<file path="src/rtl/mips_core_pkg.sv">
// Shared core types: AXI field widths, arbiter FSM states and instruction-side port indices.
package mips_core_pkg;

    localparam int AXI_ADDR_W = 32;
    localparam int AXI_DATA_W = 32;
    localparam int AXI_LEN_W  = 8;
    localparam int AXI_ID_W   = 4;

    typedef enum logic [1:0] {
        ARB_IDLE,
        ARB_ADDR,
        ARB_DATA
    } arb_state_t;

    localparam logic PORT_IC = 1'b0;
    localparam logic PORT_SB = 1'b1;

endpackage

</file>
<file path="src/rtl/axi_read_address.sv">
// AXI read-address (AR) channel bundle.
interface axi_read_address;
    import mips_core_pkg::*;

    logic                  arvalid;
    logic                  arready;
    logic [AXI_ADDR_W-1:0] araddr;
    logic [AXI_LEN_W-1:0]  arlen;
    logic [AXI_ID_W-1:0]   arid;

    modport master (output arvalid, output araddr, output arlen, output arid, input arready);
    modport slave  (input arvalid, input araddr, input arlen, input arid, output arready);
endinterface

</file>
<file path="src/rtl/axi_read_data.sv">
// AXI read-data (R) channel bundle.
interface axi_read_data;
    import mips_core_pkg::*;

    logic                  rvalid;
    logic                  rready;
    logic [AXI_DATA_W-1:0] rdata;

    modport master (input rvalid, input rdata, output rready);
    modport slave  (output rvalid, output rdata, input rready);
endinterface

</file>
<file path="src/rtl/arb_priority_select.sv">
// Winner selection for the instruction-side read arbiter: port 0 has fixed priority,
// port 1 is forced through after STARVE_LIMIT consecutive contested losses.
module arb_priority_select
    import mips_core_pkg::*;
#(
    parameter int unsigned STARVE_LIMIT = 4,
    parameter int unsigned CNT_WIDTH    = 8
) (
    input  logic clk,
    input  logic rst_n,
    input  logic arb_en,
    input  logic req_ic,
    input  logic req_sb,
    output logic grant_valid,
    output logic grant_port
);

    logic [CNT_WIDTH-1:0] starve_cnt;
    logic                 starved;

    assign starved = (starve_cnt == CNT_WIDTH'(STARVE_LIMIT));

    always_comb begin
        grant_valid = arb_en && (req_ic || req_sb);
        grant_port  = PORT_IC;
        if (req_sb && (!req_ic || starved)) begin
            grant_port = PORT_SB;
        end
    end

    always_ff @(posedge clk) begin
        if (!rst_n) begin
            starve_cnt <= '0;
        end else if (grant_valid) begin
            if (grant_port == PORT_SB) begin
                starve_cnt <= '0;
            end else if (req_sb && !starved) begin
                starve_cnt <= starve_cnt + CNT_WIDTH'(1);
            end
        end
    end

endmodule

</file>
<file path="src/rtl/i_fetch_read_arbiter.sv">
// Merges the i-cache refill (port 0) and stream-buffer prefetch (port 1) AXI read masters
// onto one memory read channel, one burst outstanding, grant locked until the last beat.
module i_fetch_read_arbiter
    import mips_core_pkg::*;
#(
    parameter int unsigned STARVE_LIMIT = 4,
    parameter int unsigned CNT_WIDTH    = 8
) (
    input  logic            clk,
    input  logic            rst_n,
    axi_read_address.slave  ic_read_address,
    axi_read_data.slave     ic_read_data,
    axi_read_address.slave  sb_read_address,
    axi_read_data.slave     sb_read_data,
    axi_read_address.master mem_read_address,
    axi_read_data.master    mem_read_data
);

    arb_state_t            state;
    logic                  owner;
    logic [AXI_ADDR_W-1:0] addr;
    logic [CNT_WIDTH-1:0]  len;
    logic [AXI_ID_W-1:0]   id;
    logic [CNT_WIDTH-1:0]  beat_cnt;

    logic grant_valid;
    logic grant_port;
    logic in_addr;
    logic in_data;
    logic beat_fire;
    logic last_beat;

    arb_priority_select #(
        .STARVE_LIMIT (STARVE_LIMIT),
        .CNT_WIDTH    (CNT_WIDTH)
    ) u_select (
        .clk         (clk),
        .rst_n       (rst_n),
        .arb_en      (state == ARB_IDLE),
        .req_ic      (ic_read_address.arvalid),
        .req_sb      (sb_read_address.arvalid),
        .grant_valid (grant_valid),
        .grant_port  (grant_port)
    );

    assign in_addr = (state == ARB_ADDR);
    assign in_data = (state == ARB_DATA);

    assign mem_read_address.arvalid = in_addr;
    assign mem_read_address.araddr  = addr;
    assign mem_read_address.arlen   = AXI_LEN_W'(len);
    assign mem_read_address.arid    = id;

    assign ic_read_address.arready = in_addr && (owner == PORT_IC) && mem_read_address.arready;
    assign sb_read_address.arready = in_addr && (owner == PORT_SB) && mem_read_address.arready;

    // Data beats outside DATA are protocol violations from memory and are swallowed here.
    assign ic_read_data.rvalid = in_data && (owner == PORT_IC) && mem_read_data.rvalid;
    assign sb_read_data.rvalid = in_data && (owner == PORT_SB) && mem_read_data.rvalid;
    assign ic_read_data.rdata  = mem_read_data.rdata;
    assign sb_read_data.rdata  = mem_read_data.rdata;
    assign mem_read_data.rready = in_data &&
        ((owner == PORT_SB) ? sb_read_data.rready : ic_read_data.rready);

    assign beat_fire = in_data && mem_read_data.rvalid && mem_read_data.rready;
    assign last_beat = (len == '0) || (beat_cnt == len - CNT_WIDTH'(1));

    always_ff @(posedge clk) begin
        if (!rst_n) begin
            state    <= ARB_IDLE;
            owner    <= PORT_IC;
            beat_cnt <= '0;
        end else begin
            case (state)
                ARB_IDLE: begin
                    if (grant_valid) begin
                        owner <= grant_port;
                        state <= ARB_ADDR;
                    end
                end
                ARB_ADDR: begin
                    if (mem_read_address.arready) begin
                        beat_cnt <= '0;
                        state    <= ARB_DATA;
                    end
                end
                ARB_DATA: begin
                    if (beat_fire) begin
                        beat_cnt <= beat_cnt + CNT_WIDTH'(1);
                        if (last_beat) begin
                            state <= ARB_IDLE;
                        end
                    end
                end
                default: state <= ARB_IDLE;
            endcase
        end
    end

    // NOTE: the request fields are only read in ADDR/DATA after being loaded at grant, so they carry no reset.
    always_ff @(posedge clk) begin
        if (grant_valid) begin
            if (grant_port == PORT_SB) begin
                addr <= sb_read_address.araddr;
                len  <= CNT_WIDTH'(sb_read_address.arlen);
                id   <= sb_read_address.arid;
            end else begin
                addr <= ic_read_address.araddr;
                len  <= CNT_WIDTH'(ic_read_address.arlen);
                id   <= ic_read_address.arid;
            end
        end
    end

endmodule

</file>
<file path="src/flat_wrapper.sv">
// flat-port wrapper written by rule: the top's interface ports become plain ports
module i_fetch_read_arbiter_flat import mips_core_pkg::*;
#(
    parameter int unsigned STARVE_LIMIT = 4,
    parameter int unsigned CNT_WIDTH    = 8
)
  (clk, rst_n, ic_read_address_arvalid, ic_read_address_araddr, ic_read_address_arlen, ic_read_address_arid, ic_read_address_arready, ic_read_data_rvalid, ic_read_data_rdata, ic_read_data_rready, sb_read_address_arvalid, sb_read_address_araddr, sb_read_address_arlen, sb_read_address_arid, sb_read_address_arready, sb_read_data_rvalid, sb_read_data_rdata, sb_read_data_rready, mem_read_address_arvalid, mem_read_address_araddr, mem_read_address_arlen, mem_read_address_arid, mem_read_address_arready, mem_read_data_rvalid, mem_read_data_rdata, mem_read_data_rready);
  axi_read_address ic_read_address_i ();
  axi_read_data ic_read_data_i ();
  axi_read_address sb_read_address_i ();
  axi_read_data sb_read_data_i ();
  axi_read_address mem_read_address_i ();
  axi_read_data mem_read_data_i ();
  input  logic clk;
  input  logic rst_n;
  input wire logic [$bits(ic_read_address_i.arvalid)-1:0] ic_read_address_arvalid;
  input wire logic [$bits(ic_read_address_i.araddr)-1:0] ic_read_address_araddr;
  input wire logic [$bits(ic_read_address_i.arlen)-1:0] ic_read_address_arlen;
  input wire logic [$bits(ic_read_address_i.arid)-1:0] ic_read_address_arid;
  output wire logic [$bits(ic_read_address_i.arready)-1:0] ic_read_address_arready;
  output wire logic [$bits(ic_read_data_i.rvalid)-1:0] ic_read_data_rvalid;
  output wire logic [$bits(ic_read_data_i.rdata)-1:0] ic_read_data_rdata;
  input wire logic [$bits(ic_read_data_i.rready)-1:0] ic_read_data_rready;
  input wire logic [$bits(sb_read_address_i.arvalid)-1:0] sb_read_address_arvalid;
  input wire logic [$bits(sb_read_address_i.araddr)-1:0] sb_read_address_araddr;
  input wire logic [$bits(sb_read_address_i.arlen)-1:0] sb_read_address_arlen;
  input wire logic [$bits(sb_read_address_i.arid)-1:0] sb_read_address_arid;
  output wire logic [$bits(sb_read_address_i.arready)-1:0] sb_read_address_arready;
  output wire logic [$bits(sb_read_data_i.rvalid)-1:0] sb_read_data_rvalid;
  output wire logic [$bits(sb_read_data_i.rdata)-1:0] sb_read_data_rdata;
  input wire logic [$bits(sb_read_data_i.rready)-1:0] sb_read_data_rready;
  output wire logic [$bits(mem_read_address_i.arvalid)-1:0] mem_read_address_arvalid;
  output wire logic [$bits(mem_read_address_i.araddr)-1:0] mem_read_address_araddr;
  output wire logic [$bits(mem_read_address_i.arlen)-1:0] mem_read_address_arlen;
  output wire logic [$bits(mem_read_address_i.arid)-1:0] mem_read_address_arid;
  input wire logic [$bits(mem_read_address_i.arready)-1:0] mem_read_address_arready;
  input wire logic [$bits(mem_read_data_i.rvalid)-1:0] mem_read_data_rvalid;
  input wire logic [$bits(mem_read_data_i.rdata)-1:0] mem_read_data_rdata;
  output wire logic [$bits(mem_read_data_i.rready)-1:0] mem_read_data_rready;
  assign ic_read_address_i.arvalid = ic_read_address_arvalid;
  assign ic_read_address_i.araddr = ic_read_address_araddr;
  assign ic_read_address_i.arlen = ic_read_address_arlen;
  assign ic_read_address_i.arid = ic_read_address_arid;
  assign ic_read_address_arready = ic_read_address_i.arready;
  assign ic_read_data_rvalid = ic_read_data_i.rvalid;
  assign ic_read_data_rdata = ic_read_data_i.rdata;
  assign ic_read_data_i.rready = ic_read_data_rready;
  assign sb_read_address_i.arvalid = sb_read_address_arvalid;
  assign sb_read_address_i.araddr = sb_read_address_araddr;
  assign sb_read_address_i.arlen = sb_read_address_arlen;
  assign sb_read_address_i.arid = sb_read_address_arid;
  assign sb_read_address_arready = sb_read_address_i.arready;
  assign sb_read_data_rvalid = sb_read_data_i.rvalid;
  assign sb_read_data_rdata = sb_read_data_i.rdata;
  assign sb_read_data_i.rready = sb_read_data_rready;
  assign mem_read_address_arvalid = mem_read_address_i.arvalid;
  assign mem_read_address_araddr = mem_read_address_i.araddr;
  assign mem_read_address_arlen = mem_read_address_i.arlen;
  assign mem_read_address_arid = mem_read_address_i.arid;
  assign mem_read_address_i.arready = mem_read_address_arready;
  assign mem_read_data_i.rvalid = mem_read_data_rvalid;
  assign mem_read_data_i.rdata = mem_read_data_rdata;
  assign mem_read_data_rready = mem_read_data_i.rready;
  i_fetch_read_arbiter #(.STARVE_LIMIT(STARVE_LIMIT), .CNT_WIDTH(CNT_WIDTH)) u_core (.clk(clk), .rst_n(rst_n), .ic_read_address(ic_read_address_i), .ic_read_data(ic_read_data_i), .sb_read_address(sb_read_address_i), .sb_read_data(sb_read_data_i), .mem_read_address(mem_read_address_i), .mem_read_data(mem_read_data_i));
endmodule
</file>
<file path="config.mk">
export PLATFORM = asap7
export DESIGN_NAME = i_fetch_read_arbiter_flat
export DESIGN_NICKNAME = d
export VERILOG_FILES = /design/src/rtl/mips_core_pkg.sv /design/src/rtl/axi_read_address.sv /design/src/rtl/axi_read_data.sv /design/src/rtl/arb_priority_select.sv /design/src/rtl/i_fetch_read_arbiter.sv /design/src/flat_wrapper.sv
export SDC_FILE = /design/constraint.sdc
export NUM_CORES = 1
export LEC_CHECK = 0
export BUFFER_PORTS_ARGS = -buffer_cell BUFx4_ASAP7_75t_R
export CAP_MARGIN = 40
export CORE_MARGIN = 0.5
export CORE_UTILIZATION = 48
export CORNER = BC
export CTS_BUF_LIST = BUFx8_ASAP7_75t_R
export DETAILED_ROUTE_END_ITERATION = 8
export PLACE_DENSITY = 0.84
export SETUP_SLACK_MARGIN = 5.0
export SLEW_MARGIN = 20
export SYNTH_ARGS = -nofsm -noshare
export SYNTH_HDL_FRONTEND = slang
export SYNTH_SLANG_ARGS = --single-unit
</file>
<file path="constraint.sdc">
# times in ps, capacitances in fF
create_clock -name clk -period 315 [get_ports clk]
set_clock_uncertainty 20 [all_clocks]
set_input_delay 63 -clock clk [delete_from_list [all_inputs] [get_ports clk]]
set_output_delay 63 -clock clk [all_outputs]
set_load 1 [all_outputs]
</file>
Word level (Yosys, flattened, before mapping)
Cells that the tools add are included.

Reductions and logical operators: 27. Equality and inequality tests: 8. $add $sub $neg: 3. Bitwise operators: 1. Multiplexer cells: 15.

Operators with widths (number): $mux 8 (5); $mux 32 (1); $add 8x1->8 const B (2); $pmux 8 s2 (1); $logic_and 1x1->1 (14); $eq 8x3->1 const B (1); $eq 8x8->1 (1); $logic_not 8->1 (1); $mux 2 (4); $sub 8x1->8 const B (1); $ne 2x2->1 const B (3); $pmux 2 s3 (1); $mux 4 (1); $reduce_and 2->1 (2); $reduce_and 4->1 (1); $reduce_bool 2->1 (2); $logic_or 1x1->1 (3); $reduce_and 3->1 (1); $eq 2x1->1 const B (1); $eq 2x2->1 const B (1); $logic_not 1->1 (2); $logic_not 2->1 (1); $mux 1 (2); $ne 2x1->1 const B (1); $not 1->1 (1).

Input bits: 128. Flip-flop bits (word level): 63.

Depth between registers and ports, before layout
Gate-level depths: netlist (run 1).

Depth in word-level cells: 6. Gate-level depth with buffers: 8.

By module
Synthesis (run 1) repeated with hierarchy kept, for this count alone.

Cells, all modules: 502. Area, all modules: 55.885 um2.

Modules (own cells, without submodules): i_fetch_read_arbiter (times used 1, area each 50.111 um2, cells each 461); arb_priority_select (times used 1, area each 5.774 um2, cells each 41).

Worst setup path after synthesis (run 1)
OpenSTA, ideal clock, no wires.

Path type: reg-to-reg. Start: register u_core.u_select.starve_cnt[4]. End: register u_core.addr[10], in the netlist u_core.mem_read_address.araddr[10]. Library setup time: 14.5 ps. Cell stages (with the launch flop): 8. Arrival time: 199.7 ps. Slack: 80.8 ps. Path through: DFFHQNx1 > AND4x1 > AND5x1 > OAI21x1 > BUFx4f > BUFx4f > OA211x2 > AOI21x1.

Word-level cells in the longest chain between the ends: 5.

Ends and longest elaborated chain: from (decl) (line arb_priority_select.sv:18) `logic [CNT_WIDTH-1:0] starve_cnt;`; from (signal assigned) (line arb_priority_select.sv:38) `starve_cnt <= starve_cnt + CNT_WIDTH'(1);`; $eq 8x3->1 (line arb_priority_select.sv:21) `assign starved = (starve_cnt == CNT_WIDTH'(STARVE_LIMIT));`; $logic_or 1x1->1 (line arb_priority_select.sv:26) `if (req_sb && (!req_ic || starved)) begin`; $logic_and 1x1->1 (line arb_priority_select.sv:26); $mux 1 (line arb_priority_select.sv:26); $mux 32 (line i_fetch_read_arbiter.sv:103) `if (grant_port == PORT_SB) begin`; to (signal assigned) (line i_fetch_read_arbiter.sv:104) `addr <= sb_read_address.araddr;`; to (signal assigned) (line i_fetch_read_arbiter.sv:108) `addr <= ic_read_address.araddr;`; to (decl) (line i_fetch_read_arbiter.sv:21) `logic [AXI_ADDR_W-1:0] addr;`.

Every way passes these cells. A chain may end at the register's enable or synchronous reset.

Worst setup path after layout (run 1)
Start: register u_core.state[0]. End: output ic_read_address_arready.

Word-level cells in the longest chain between the ends: 3.

Ends and longest elaborated chain: from (decl) (line i_fetch_read_arbiter.sv:19) `arb_state_t state;`; from (signal assigned) (line i_fetch_read_arbiter.sv:70) `state <= ARB_IDLE;`; from (signal assigned) (line i_fetch_read_arbiter.sv:78) `state <= ARB_ADDR;`; from (signal assigned) (line i_fetch_read_arbiter.sv:84) `state <= ARB_DATA;`; $eq 2x1->1 (line i_fetch_read_arbiter.sv:46) `assign in_addr = (state == ARB_ADDR);`; $logic_and 1x1->1 (2 in a row) (line i_fetch_read_arbiter.sv:54) `assign ic_read_address.arready = in_addr && (owner == PORT_IC) && mem_read_address.arready;`; to (decl) (line flat_wrapper.sv:20) `output wire logic [$bits(ic_read_address_i.arready)-1:0] ic_read_address_arready;`.

Every way passes these cells.

==> results.md, run 1 <==
* Max-slew headroom at 66.4%
* Crit path arrival time at 182 ps
* TritonRoute pass-1 iters at 4
* Max Cap Violations at 0
* Reg power frac at between 30% and 40%
* PD cells at roughly 23000 mW/mm^2
* Final Hold Viols at 0
* Worst setup margin at around 50 ps
* Yosys cell types at 28
* Required time of the critical path at roughly 230 ps
* Setup TNS at 0 ps
* Routability congestion estimate at between 0.5 and 0.6
* Post-CTS sizing at 0
* Num CTS Buffers at 9
* Switching Fraction at 32.1%
* TritonCTS clock tree: done
* Peak VDD IR at a little under 8000 uV
* Mapped Nets at about 630
* CTS root buf: BUFx8
* DP Area at around 67 um^2
* Core Footprint at about 110 um^2
* Hold WC Path Type: reg2reg
* Reg2reg path depth at 6
* Slowest cell on crit path: DFFHQNx1
* Internal at around 1.1 mW
* Die W at ~12 um
* Syn Inst Count at roughly 500
* Crit-path max FO at 7
* Period utilization at between 80% and 90%
* Port bufs at about 150
* Mean post-synth cell area at ~0.11 um^2
* Crit Path Category: reg2out
* Largest net degree at the start of global routing at 47
* Post-synthesis sequential area ratio at roughly 33%
* Die area at between 100 and 150 um^2
* Max incr delay on CP at 51 ps
* DR vias/cell at about 6.3
* Post-layout util at 61.5%
* Clock buffer depth at 2
* Fin Hold WS at 16.2 ps
* Final WL at around 1100 um
* First-pass GRT wire length at 1750 um
* Setup Slack @ Placement at 57.0 ps
* Sink Count at 63
* Hold endpoint: u_core.mem_read_address.araddr[13]$_DFFE_PP_
* DPL Wire Length at ~840 um
* Comb pwr share at a little over two fifths
* Worst-path cell chain: INVx1 -> AND3x1 -> AND2x2 -> BUFx4
* Hold depth at 1
* HP Start: u_core.mem_read_address.araddr[13]$_DFFE_PP_
* Final instance area at ~70 um^2
* Flop2flop setup slack at ~50 ps
* RR Startpoint: u_core.u_select.starve_cnt[4]$_SDFFE_PN0P_
* Worst reg2reg endpoint: u_core.mem_read_address.araddr[27]$_DFFE_PP_
* Area delta synth->final at 23.7%
* Total gr overflow at 0
* Global Route Usage Sum at around a tenth
* Post-Syn Area at between 50 and 60 um^2
* Setup bufs post-CTS at 0
* Most frequent cells in the layout: BUFx4 (145), INVx1 (106), DFFHQNx1 (63)
* First DRT Iteration DRCs at 52
* Die height at 11.8 um
* Starting density of the core at about half
* Ant diodes at 0
* Via count at 4187
* Leakage at roughly 43 nW
* WL per Instance at 1.60 um
* Crit end category: primary output
* # rows at 39
* Post-route DRC at 0
* Peak Freq at between 3000 and 4000 MHz
* # fillers at 613
* Slew Limit Fails at 0
* Status: complete, no violations
* Clock-pin slew on the worst setup and hold paths at 11 ps
* Vias in the first global route at 4315
* Worst-margin pin slew at 107 ps
* Clk pwr share at 17.2%
* # IOs at ~240
* Worst setup SP type: flip-flop
* CTS Hold Bufs at 0
* Final Critical Period at ~260 ps
* Share of cells above drive strength 1 at between 40 and 50%
* Number of endpoints failing setup at the final stage at 0
* Switching pwr at ~520 uW
* H-tree levels at 3
* Clk Latency, worst-skew pair at 39 ps
* Commonest non-fill, non-tap cell in the layout: BUFx4
* DRT antenna net count at 0
* Synth warn at 1
* Unrepaired setup endpoints after global routing: false
* Nets at 706
* Synth Register Bits at 63
[metrics by stage]
| step | std cells | power (mW) |
|---|---|---|
| 2_1_floorplan | 506 | 1.09 |
| 3_3_place_gp | 645 | 1.34 |
| 3_5_place_dp | 645 | 1.35 |
| 4_1_cts | 661 | 1.63 |
| 5_1_grt | 661 | 1.67 |
| 6_report | 661 | 1.61 |
[metal layers]
metal | routed length (um) | GRT usage, % | share of wire [%]
M6 | 8 | 0.846 | 0.76
M2 | 360 | 18.6 | 34
M3 | 483 | 18.5 | 46
M7 | 0 | 0 | 0
M4 | 116 | 5.04 | 11
M5 | 88 | 4.87 | 8.3
[cells by family (layout without fill, tap and decap cells)]
family	Yosys count	after routing	synth area share (%)
AO/OA/AOI/OAI	126	126	26.0
XOR/XNOR	12	12	3.45
adder cells (fa/ha/maj)	1	1	0.233
buffers and inverters	193	270	19.9
flip-flops	63	63	32.7
AND/OR/NAND/NOR	111	111	17.8
[worst max-delay path by stage]
stage	depth (start not counted)	endpoint	slack (ps)	startpoint
floorplan	7	u_core.mem_read_address.araddr[10]$_DFFE_PP_	81	u_core.u_select.starve_cnt[4]$_SDFFE_PN0P_
global placement	6	u_core.mem_read_address.araddr[25]$_DFFE_PP_	61	u_core.u_select.starve_cnt[4]$_SDFFE_PN0P_
detailed placement	6	u_core.mem_read_address.araddr[25]$_DFFE_PP_	57	u_core.u_select.starve_cnt[4]$_SDFFE_PN0P_
CTS	4	ic_read_address_arready	50	u_core.state[0]$_SDFFE_PN0P_
global route	4	ic_read_address_arready	44	u_core.state[0]$_SDFFE_PN0P_
finish	4	ic_read_address_arready	50	u_core.state[0]$_SDFFE_PN0P_
[worst max-delay path, delay by kind of cell (launching register included)]
kind | cells | cell delay [ps]
and+or+nand+nor | 2 | 44
DFF | 1 | 51
buffers and inverters | 2 | 47
[cell usage after synthesis, drive strengths merged]
cell type | n | share of area [%]
DFFHQN | 63 | 33
NAND2 | 52 | 8.1
AND4 | 5 | 0.91
OA211 | 47 | 9.8
AOI22 | 1 | 0.26
OA21 | 14 | 2.5
INV | 104 | 8.1
AND3 | 18 | 2.8
OR2 | 2 | 0.31
OR3 | 8 | 1.2
AO21 | 3 | 0.47
OR4 | 3 | 0.54
NOR2 | 7 | 1.1
AOI21 | 50 | 10
OAI22 | 1 | 0.26
AND2 | 12 | 2.0
OR5 | 1 | 0.21
AOI211 | 2 | 0.62
MAJ | 1 | 0.23
AO22 | 1 | 0.23
OAI21 | 7 | 1.5
AND5 | 3 | 0.62
XOR2 | 5 | 1.4
XNOR2 | 7 | 2.0
BUF | 89 | 12
[registers in the layout, summed over array words and instances (netlist names)]
signal                          count
u_core.beat_cnt                     8
u_core.mem_read_address.araddr     32
u_core.mem_read_address.arid        4
u_core.mem_read_address.arlen       8
u_core.owner                        1
u_core.state                        2
u_core.u_select.starve_cnt          8
[power groups by stage]
stage,clock (mW),sequential [mW],combinational (mW)
4_1_cts,0.281,0.641,0.704
3_3_place_gp,0,0.647,0.696
6_report,0.277,0.639,0.698
3_5_place_dp,0,0.650,0.703
2_1_floorplan,0,0.617,0.475
5_1_grt,0.290,0.648,0.733
[layout make-up]
class / instances / area [um^2] / share of cell area [%]
Multi-Input combinational cell: 250 / 26.7 / 38.3
Sequential cell: 63 / 18.4 / 26.4
Timing Repair Buffer: 150 / 15.5 / 22.2
Inverter: 104 / 4.55 / 6.54
Tap cell: 78 / 2.27 / 3.27
Clock buffer: 11 / 1.92 / 2.77
Clock inverter: 5 / 0.292 / 0.419
No activity file was read; power rests on OpenSTA's default activity.
==> inputs of run 2 (changes only) <==
- clock period: 315 -> 270 ps (I/O delays scaled with it)
==> run 2 against run 1 <==
Compared with the run above:
- non-clock buffer count grew 2
- total power grew 15%
- count of clock-buffer cells in the layout fell by 1
- sequential cell count stayed put
- worst hold slack gained 0.096 ps
- global-route usage fell by 0.17 points
- register-to-register slack worse by 46 ps
- largest power group unchanged
==> results.md, run 2 (synthesis results as in run 1) <==
* Status: complete, no violations (unchanged)
* Crit Path Category: reg2reg (was reg2out)
* TritonRoute pass-1 iters at 4 (unchanged)
* CTS Hold Bufs at 0 (unchanged)
* Die W at 11.8 um (unchanged)
* Max incr delay on CP at 50 ps (was 51 ps)
* Clock-pin slew on the worst setup and hold paths at 10 ps (was 11 ps)
* Final instance area at 69.4 um^2 (was 69.5 um^2)
* Peak Freq at 3770 MHz
* Max-slew headroom at 65.5% (was 66.4%)
* Hold depth at 1 (unchanged)
* RR Startpoint: u_core.u_select.starve_cnt[4]$_SDFFE_PN0P_ (unchanged)
* Total gr overflow at 0 (unchanged)
* Core Footprint at 113 um^2 (unchanged)
* Most frequent cells in the layout: BUFx4 (145), INVx1 (108), DFFHQNx1 (63) (was BUFx4 (145), INVx1 (106), DFFHQNx1 (63))
* Leakage at 43.0 nW (was 43.3 nW)
* Post-route DRC at 0 (unchanged)
* Die height at 11.8 um (unchanged)
* Routability congestion estimate at 0.532 (about the same)
* Largest net degree at the start of global routing at 47 (unchanged)
* Final Hold Viols at 0 (unchanged)
* Port bufs at 145 (unchanged)
* Sink Count at 63 (unchanged)
* PD cells at 26800 mW/mm^2 (was 23200 mW/mm^2)
* Max Cap Violations at 0 (unchanged)
* Crit path arrival time at 272 ps (was 182 ps)
* Final Critical Period at 266 ps
* Vias in the first global route at 4198 (was 4315)
* DPL Wire Length at 826 um (was 843 um)
* Slowest cell on crit path: DFFHQNx1 (unchanged)
* Area of the multi-input gates at 26.7 um^2 (unchanged)
* WL per Instance at 1.58 um (was 1.60 um)
* Period utilization at 98.4%
* Hold WC Path Type: reg2reg (unchanged)
* Required time of the critical path at 276 ps (was 232 ps)
* Worst reg2reg endpoint: u_core.mem_read_address.arlen[4]$_DFFE_PP_ (was u_core.mem_read_address.araddr[27]$_DFFE_PP_)
* Final WL at 1040 um (was 1060 um)
* Ant diodes at 0 (unchanged)
* # fillers at 606 (was 613)
* Starting density of the core at 49.7% (unchanged)
* DRT antenna net count at 0 (unchanged)
* Clock buffer depth at 2 (unchanged)
* Worst setup SP type: flip-flop (unchanged)
* Unrepaired setup endpoints after global routing: false (unchanged)
* Num CTS Buffers at 9 (unchanged)
* H-tree levels at 3 (unchanged)
* Peak VDD IR at 11200 uV (was 7870 uV)
* Commonest non-fill, non-tap cell in the layout: BUFx4 (unchanged)
* Global Route Usage Sum at 9.43% (was 9.60%)
* Nets at 708 (was 706)
* Flop2flop setup slack at 4 ps (was 51 ps)
* Crit-path max FO at 46 (was 7)
* Setup TNS at 0 ps (unchanged)
* Share of cells above drive strength 1 at 42.8% (was 43.1%)
* CTS root buf: BUFx8 (unchanged)
* DP Area at 67.4 um^2 (was 67.3 um^2)
* TritonCTS clock tree: done (unchanged)
* Slew Limit Fails at 0 (unchanged)
* # IOs at 242 (unchanged)
* HP Start: u_core.mem_read_address.araddr[31]$_DFFE_PP_ (was u_core.mem_read_address.araddr[13]$_DFFE_PP_)
* Number of endpoints failing setup at the final stage at 0 (unchanged)
* First-pass GRT wire length at 1730 um (was 1750 um)
* DR vias/cell at 6.34 (was 6.33)
* Register area at 18.4 um^2 (unchanged)
* Largest register FFs at 32 (unchanged)
* Crit end category: flip-flop (was primary output)
* Worst-path cell chain: AND4x1 -> AND5x1 -> OAI21x1 -> BUFx6f -> OA211x2 -> AOI21x1 (was INVx1 -> AND3x1 -> AND2x2 -> BUFx4)
* Via count at 4197 (was 4187)
* Setup bufs post-CTS at 0 (unchanged)
* Worst-margin pin slew at 110 ps (was 107 ps)
* Area delta synth->final at 23.4% (was 23.7%)
* # rows at 39 (unchanged)
* Die area at 140 um^2 (unchanged)
* Hold endpoint: u_core.mem_read_address.araddr[31]$_DFFE_PP_ (was u_core.mem_read_address.araddr[13]$_DFFE_PP_)
* First DRT Iteration DRCs at 106 (was 52)
* Post-CTS sizing at 0 (unchanged)
* Reg2reg path depth at 6 (unchanged)
* Clk Latency, worst-skew pair at 40 ps (was 39 ps)
## run 2: cell count changes in the layout (fill, tap and decap cells not counted)
cell,before,now
BUFx3,1,5
INVx1,106,108
INVx3,2,0
BUFx8,11,10
BUFx6f,4,2
## run 2: layout make-up
type	instances	share of cell area, %
clock buffers	10	2.52
clock inverters	5	0.336
inverters	104	6.56
multi-input cells	250	38.4
flip-flops and latches	63	26.5
well taps	78	3.28
repair buffers	152	22.4
## run 2: worst max-delay path: cells and delay by family, from the launching register on
| kind | cells | cell delay, ps |
|---|---|---|
| and+or+nand+nor | 2 | 60 |
| buffers and inverters | 1 | 22 |
| DFF | 1 | 50 |
| AOI/OAI and AO/OA | 3 | 70 |
## run 2: worst max path at each step
stage | start | end | slack (ps)
final | u_core.u_select.starve_cnt[4]$_SDFFE_PN0P_ | u_core.mem_read_address.arlen[4]$_DFFE_PP_ | 4
after global routing | u_core.u_select.starve_cnt[4]$_SDFFE_PN0P_ | u_core.mem_read_address.arid[0]$_DFFE_PP_ | 9
after CTS | u_core.state[0]$_SDFFE_PN0P_ | ic_read_address_arready | 15
after detailed placement | sb_read_address_arvalid | u_core.u_select.starve_cnt[7]$_SDFFE_PN0P_ | 23
after global placement | sb_read_address_arvalid | u_core.u_select.starve_cnt[7]$_SDFFE_PN0P_ | 25
after floorplan | u_core.u_select.starve_cnt[4]$_SDFFE_PN0P_ | u_core.mem_read_address.araddr[10]$_DFFE_PP_ | 36
## run 2: per-layer routing
layer  up-vias  global-route usage (%)  part of all wire [%]  wire, um
M5          34                    3.97                   7.3        76
M6           0                   0.846                  0.77         8
M1        1706                       -                     -         -
M4         161                    5.10                    12       128
M2        2023                    18.8                    34       355
M3         273                    18.2                    46       476
M7           -                       0                     0         0
## run 2: metrics by stage
stage	cells	hold slack (ps)	power [mW]	setup slack [ps]	util, %
global route	662	17.3	1.92	8.96	61.3
global placement	647	15.9	1.57	25.0	59.6
detailed placement	647	16.2	1.58	22.6	59.6
finish	662	16.3	1.86	4.43	61.3
floorplan	506	15.1	1.27	35.8	-
CTS	662	16.5	1.87	15.4	61.3
## run 2: report_power, final
| group | internal, mW | switching (mW) |
|---|---|---|
| registers | 0.602 | 0.138 |
| logic | 0.491 | 0.330 |
| clock network | 0.171 | 0.127 |
==> inputs of run 3 (changes only) <==
- ABC_AREA: default -> 1
- RECOVER_POWER: default -> 25
==> run 3 against run 2 <==
Compared with the run above:
- via count decreased by 2.6%
- die area rose by 0.51%
- cell area decreased by 0.61%
- critical endpoint is now sb_read_address_arready
- sequential power decreased by 9.1%
- sequential share of layout area rose by 0.16 points
==> results.md, run 3 <==
* Clock buffer depth at 2 (unchanged)
* DR vias/cell at 6.36 (was 6.34)
* Most frequent cells in the layout: BUFx4 (145), INVx1 (73), DFFHQNx1 (63) (was BUFx4 (145), INVx1 (108), DFFHQNx1 (63))
* Comb pwr share at 49.5% (was 44.2%)
* TritonCTS clock tree: done (unchanged)
* PD cells at 28700 mW/mm^2 (was 26800 mW/mm^2)
* Post-Syn Area at 56.5 um^2 (was 56.2 um^2)
* Post-synthesis sequential area ratio at 32.5% (was 32.7%)
* Setup TNS at 0 ps (unchanged)
* Final WL at 1110 um (was 1040 um)
* Required time of the critical path at 196 ps (was 276 ps)
* Internal at 1.35 mW (was 1.26 mW)
* Crit-path max FO at 5 (was 46)
* CTS root buf: BUFx8 (unchanged)
* Crit path arrival time at 166 ps (was 272 ps)
* Commonest non-fill, non-tap cell in the layout: BUFx4 (unchanged)
* Syn Inst Count at 482 (was 506)
* Worst setup SP type: flip-flop (unchanged)
* Crit end category: primary output (was flip-flop)
* First-pass GRT wire length at 1770 um (was 1730 um)
* Final instance area at 68.9 um^2 (was 69.4 um^2)
* Main synth FF type: DFFHQNx1 (unchanged)
* Worst-margin pin slew at 61.7 ps (was 110 ps)
* Final Hold Viols at 0 (unchanged)
* TritonRoute pass-1 iters at 3 (was 4)
* Starting density of the core at 48.5% (was 49.7%)
* Clk Latency, worst-skew pair at 40 ps (about the same)
* Top cell type by total area after synthesis: DFFHQNx1 (unchanged)
* Number of endpoints failing setup at the final stage at 0 (unchanged)
* Post-synth top cells: INVx1 (71), BUFx2 (69), DFFHQNx1 (63) (was INVx1 (104), BUFx2 (86), DFFHQNx1 (63))
* H-tree levels at 3 (unchanged)
* Top-count cell post-synth: INVx1 (unchanged)
* Clock-pin slew on the worst setup and hold paths at 12 ps (was 10 ps)
* Largest register FFs at 32 (unchanged)
* Die height at 11.9 um (was 11.8 um)
* Final Critical Period at 240 ps (was 266 ps)
* Reg power frac at 34.0% (was 39.8%)
* Setup Slack @ Placement at 33.5 ps (was 22.6 ps)
* Die area at 140 um^2 (about the same)
* Synth top area share at 32.5% (was 32.7%)
* Mean post-synth cell area at 0.117 um^2 (was 0.111 um^2)
* # IOs at 242 (unchanged)
* Switching Fraction at 31.6% (was 32.0%)
* Post-route DRC at 0 (unchanged)
* Max Cap Violations at 0 (unchanged)
* Max-slew headroom at 80.7% (was 65.5%)
* Leakage at 42.8 nW (was 43.0 nW)
* Routability congestion estimate at 0.532 (about the same)
* Largest net degree at the start of global routing at 47 (unchanged)
* DRT antenna net count at 0 (unchanged)
* Yosys cell types at 29 (was 28)
* DP Area at 66.7 um^2 (was 67.4 um^2)
* Switching pwr at 626 uW (was 594 uW)
* Setup bufs post-CTS at 0 (unchanged)
* Post-CTS sizing at 0 (unchanged)
* Total gr overflow at 0 (unchanged)
* Unrepaired setup endpoints after global routing: false (unchanged)
* Port bufs at 145 (unchanged)
* Period utilization at 88.9% (was 98.4%)
* Clk pwr share at 16.5% (was 16.0%)
* # rows at 40 (was 39)
* Hold WC Path Type: reg2reg (unchanged)
* Die W at 11.9 um (was 11.8 um)
* Mapped Nets at 610 (was 634)
* Largest cells by area after synthesis: DFFHQNx1 (32%), OA22x2 (11%), BUFx2 (8.9%) (was DFFHQNx1 (33%), BUFx2 (11%), AOI21x1 (10%))
* Ys async rst share at 0% (unchanged)
* Via count at 4088 (was 4197)
* Synth Register Bits at 63 (unchanged)
* Synth warn at 1 (unchanged)
* First DRT Iteration DRCs at 83 (was 106)
* Peak VDD IR at 13700 uV (was 11200 uV)
* WL per Instance at 1.73 um (was 1.58 um)
* Crit Path Category: reg2out (was reg2reg)
* Status: complete, no violations (unchanged)
* Peak Freq at 4170 MHz (was 3770 MHz)
* Slew Limit Fails at 0 (unchanged)
* Core Footprint at 117 um^2 (was 113 um^2)
* Nets at 686 (was 708)
* Ant diodes at 0 (unchanged)
* Worst setup margin at 30.1 ps (was 4.43 ps)
* Vias in the first global route at 4190 (was 4198)
* Sink Count at 63 (unchanged)
* DPL Wire Length at 852 um (was 826 um)
* Global Route Usage Sum at 9.83% (was 9.43%)
* Share of cells above drive strength 1 at 51.0% (was 42.8%)
* Num CTS Buffers at 9 (unchanged)
* Area delta synth->final at 22.0% (was 23.4%)
* CTS Hold Bufs at 0 (unchanged)
-- run 3: path summary, 6_finish.rpt --
check | end | depth (start not counted) | slack, ps | start
worst min register to register | u_core.u_select.starve_cnt[7]$_SDFFE_PN0P_ | 1 | 18 | u_core.u_select.starve_cnt[7]$_SDFFE_PN0P_
worst min-delay path | u_core.u_select.starve_cnt[7]$_SDFFE_PN0P_ | 1 | 18 | u_core.u_select.starve_cnt[7]$_SDFFE_PN0P_
worst max register to register | u_core.mem_read_address.araddr[27]$_DFFE_PP_ | 6 | 43 | u_core.u_select.starve_cnt[3]$_SDFFE_PN0P_
worst max-delay path | sb_read_address_arready | 5 | 30 | u_core.state[1]$_SDFFE_PN0P_
-- run 3: cell type report --
cell class	count	area, um^2
clock buffers	11	1.92
clock inverters	5	0.292
fillers	619	47.7
inverters	76	3.57
multi-input cells	259	27.2
flip-flops and latches	63	18.4
well taps	80	2.33
repair buffers	149	15.3
-- run 3: power by group through the flow --
stage / Sequential, mW / Combinational, mW / Clock [mW]
2_1_floorplan: 0.678 / 0.713 / 0
3_3_place_gp: 0.685 / 0.971 / 0
3_5_place_dp: 0.685 / 0.984 / 0
4_1_cts: 0.674 / 0.987 / 0.330
5_1_grt: 0.681 / 1.02 / 0.341
6_report: 0.673 / 0.980 / 0.326
-- run 3: worst max-delay path, cell delays in order (launching register included) --
cell and delay (ps):
DFFHQNx1 47, INVx1 12, NOR2x1 14, NAND2x1 23
NOR2x1 10, BUFx4 20
-- run 3: through the flow --
stage                     power (mW)  hold slack (ps)  util (%)  cells
final                           1.98             18.0      59.1    643
after global routing            2.05             19.1      59.1    643
after CTS                       1.99             17.9      59.1    643
after detailed placement        1.67             17.5      57.2    627
after global placement          1.66             17.3      57.2    627
after floorplan                 1.39             15.9         -    482
-- run 3: logic make-up after synthesis --
group,share of synthesized area [%]
buffers and inverters,19.4
AND/OR/NAND/NOR,20.8
AO/OA/AOI/OAI,25.3
flip-flops,32.5
XOR/XNOR,2.01
-- run 3: routing by layer --
layer | GRT usage [%] | up-vias | wire length [um]
M1 | - | 1639 | -
M4 | 3.52 | 137 | 138
M3 | 19.4 | 254 | 497
M5 | 4.24 | 32 | 73
M6 | 0.470 | 0 | 4
M2 | 20.9 | 2026 | 397
M7 | 0 | - | 0
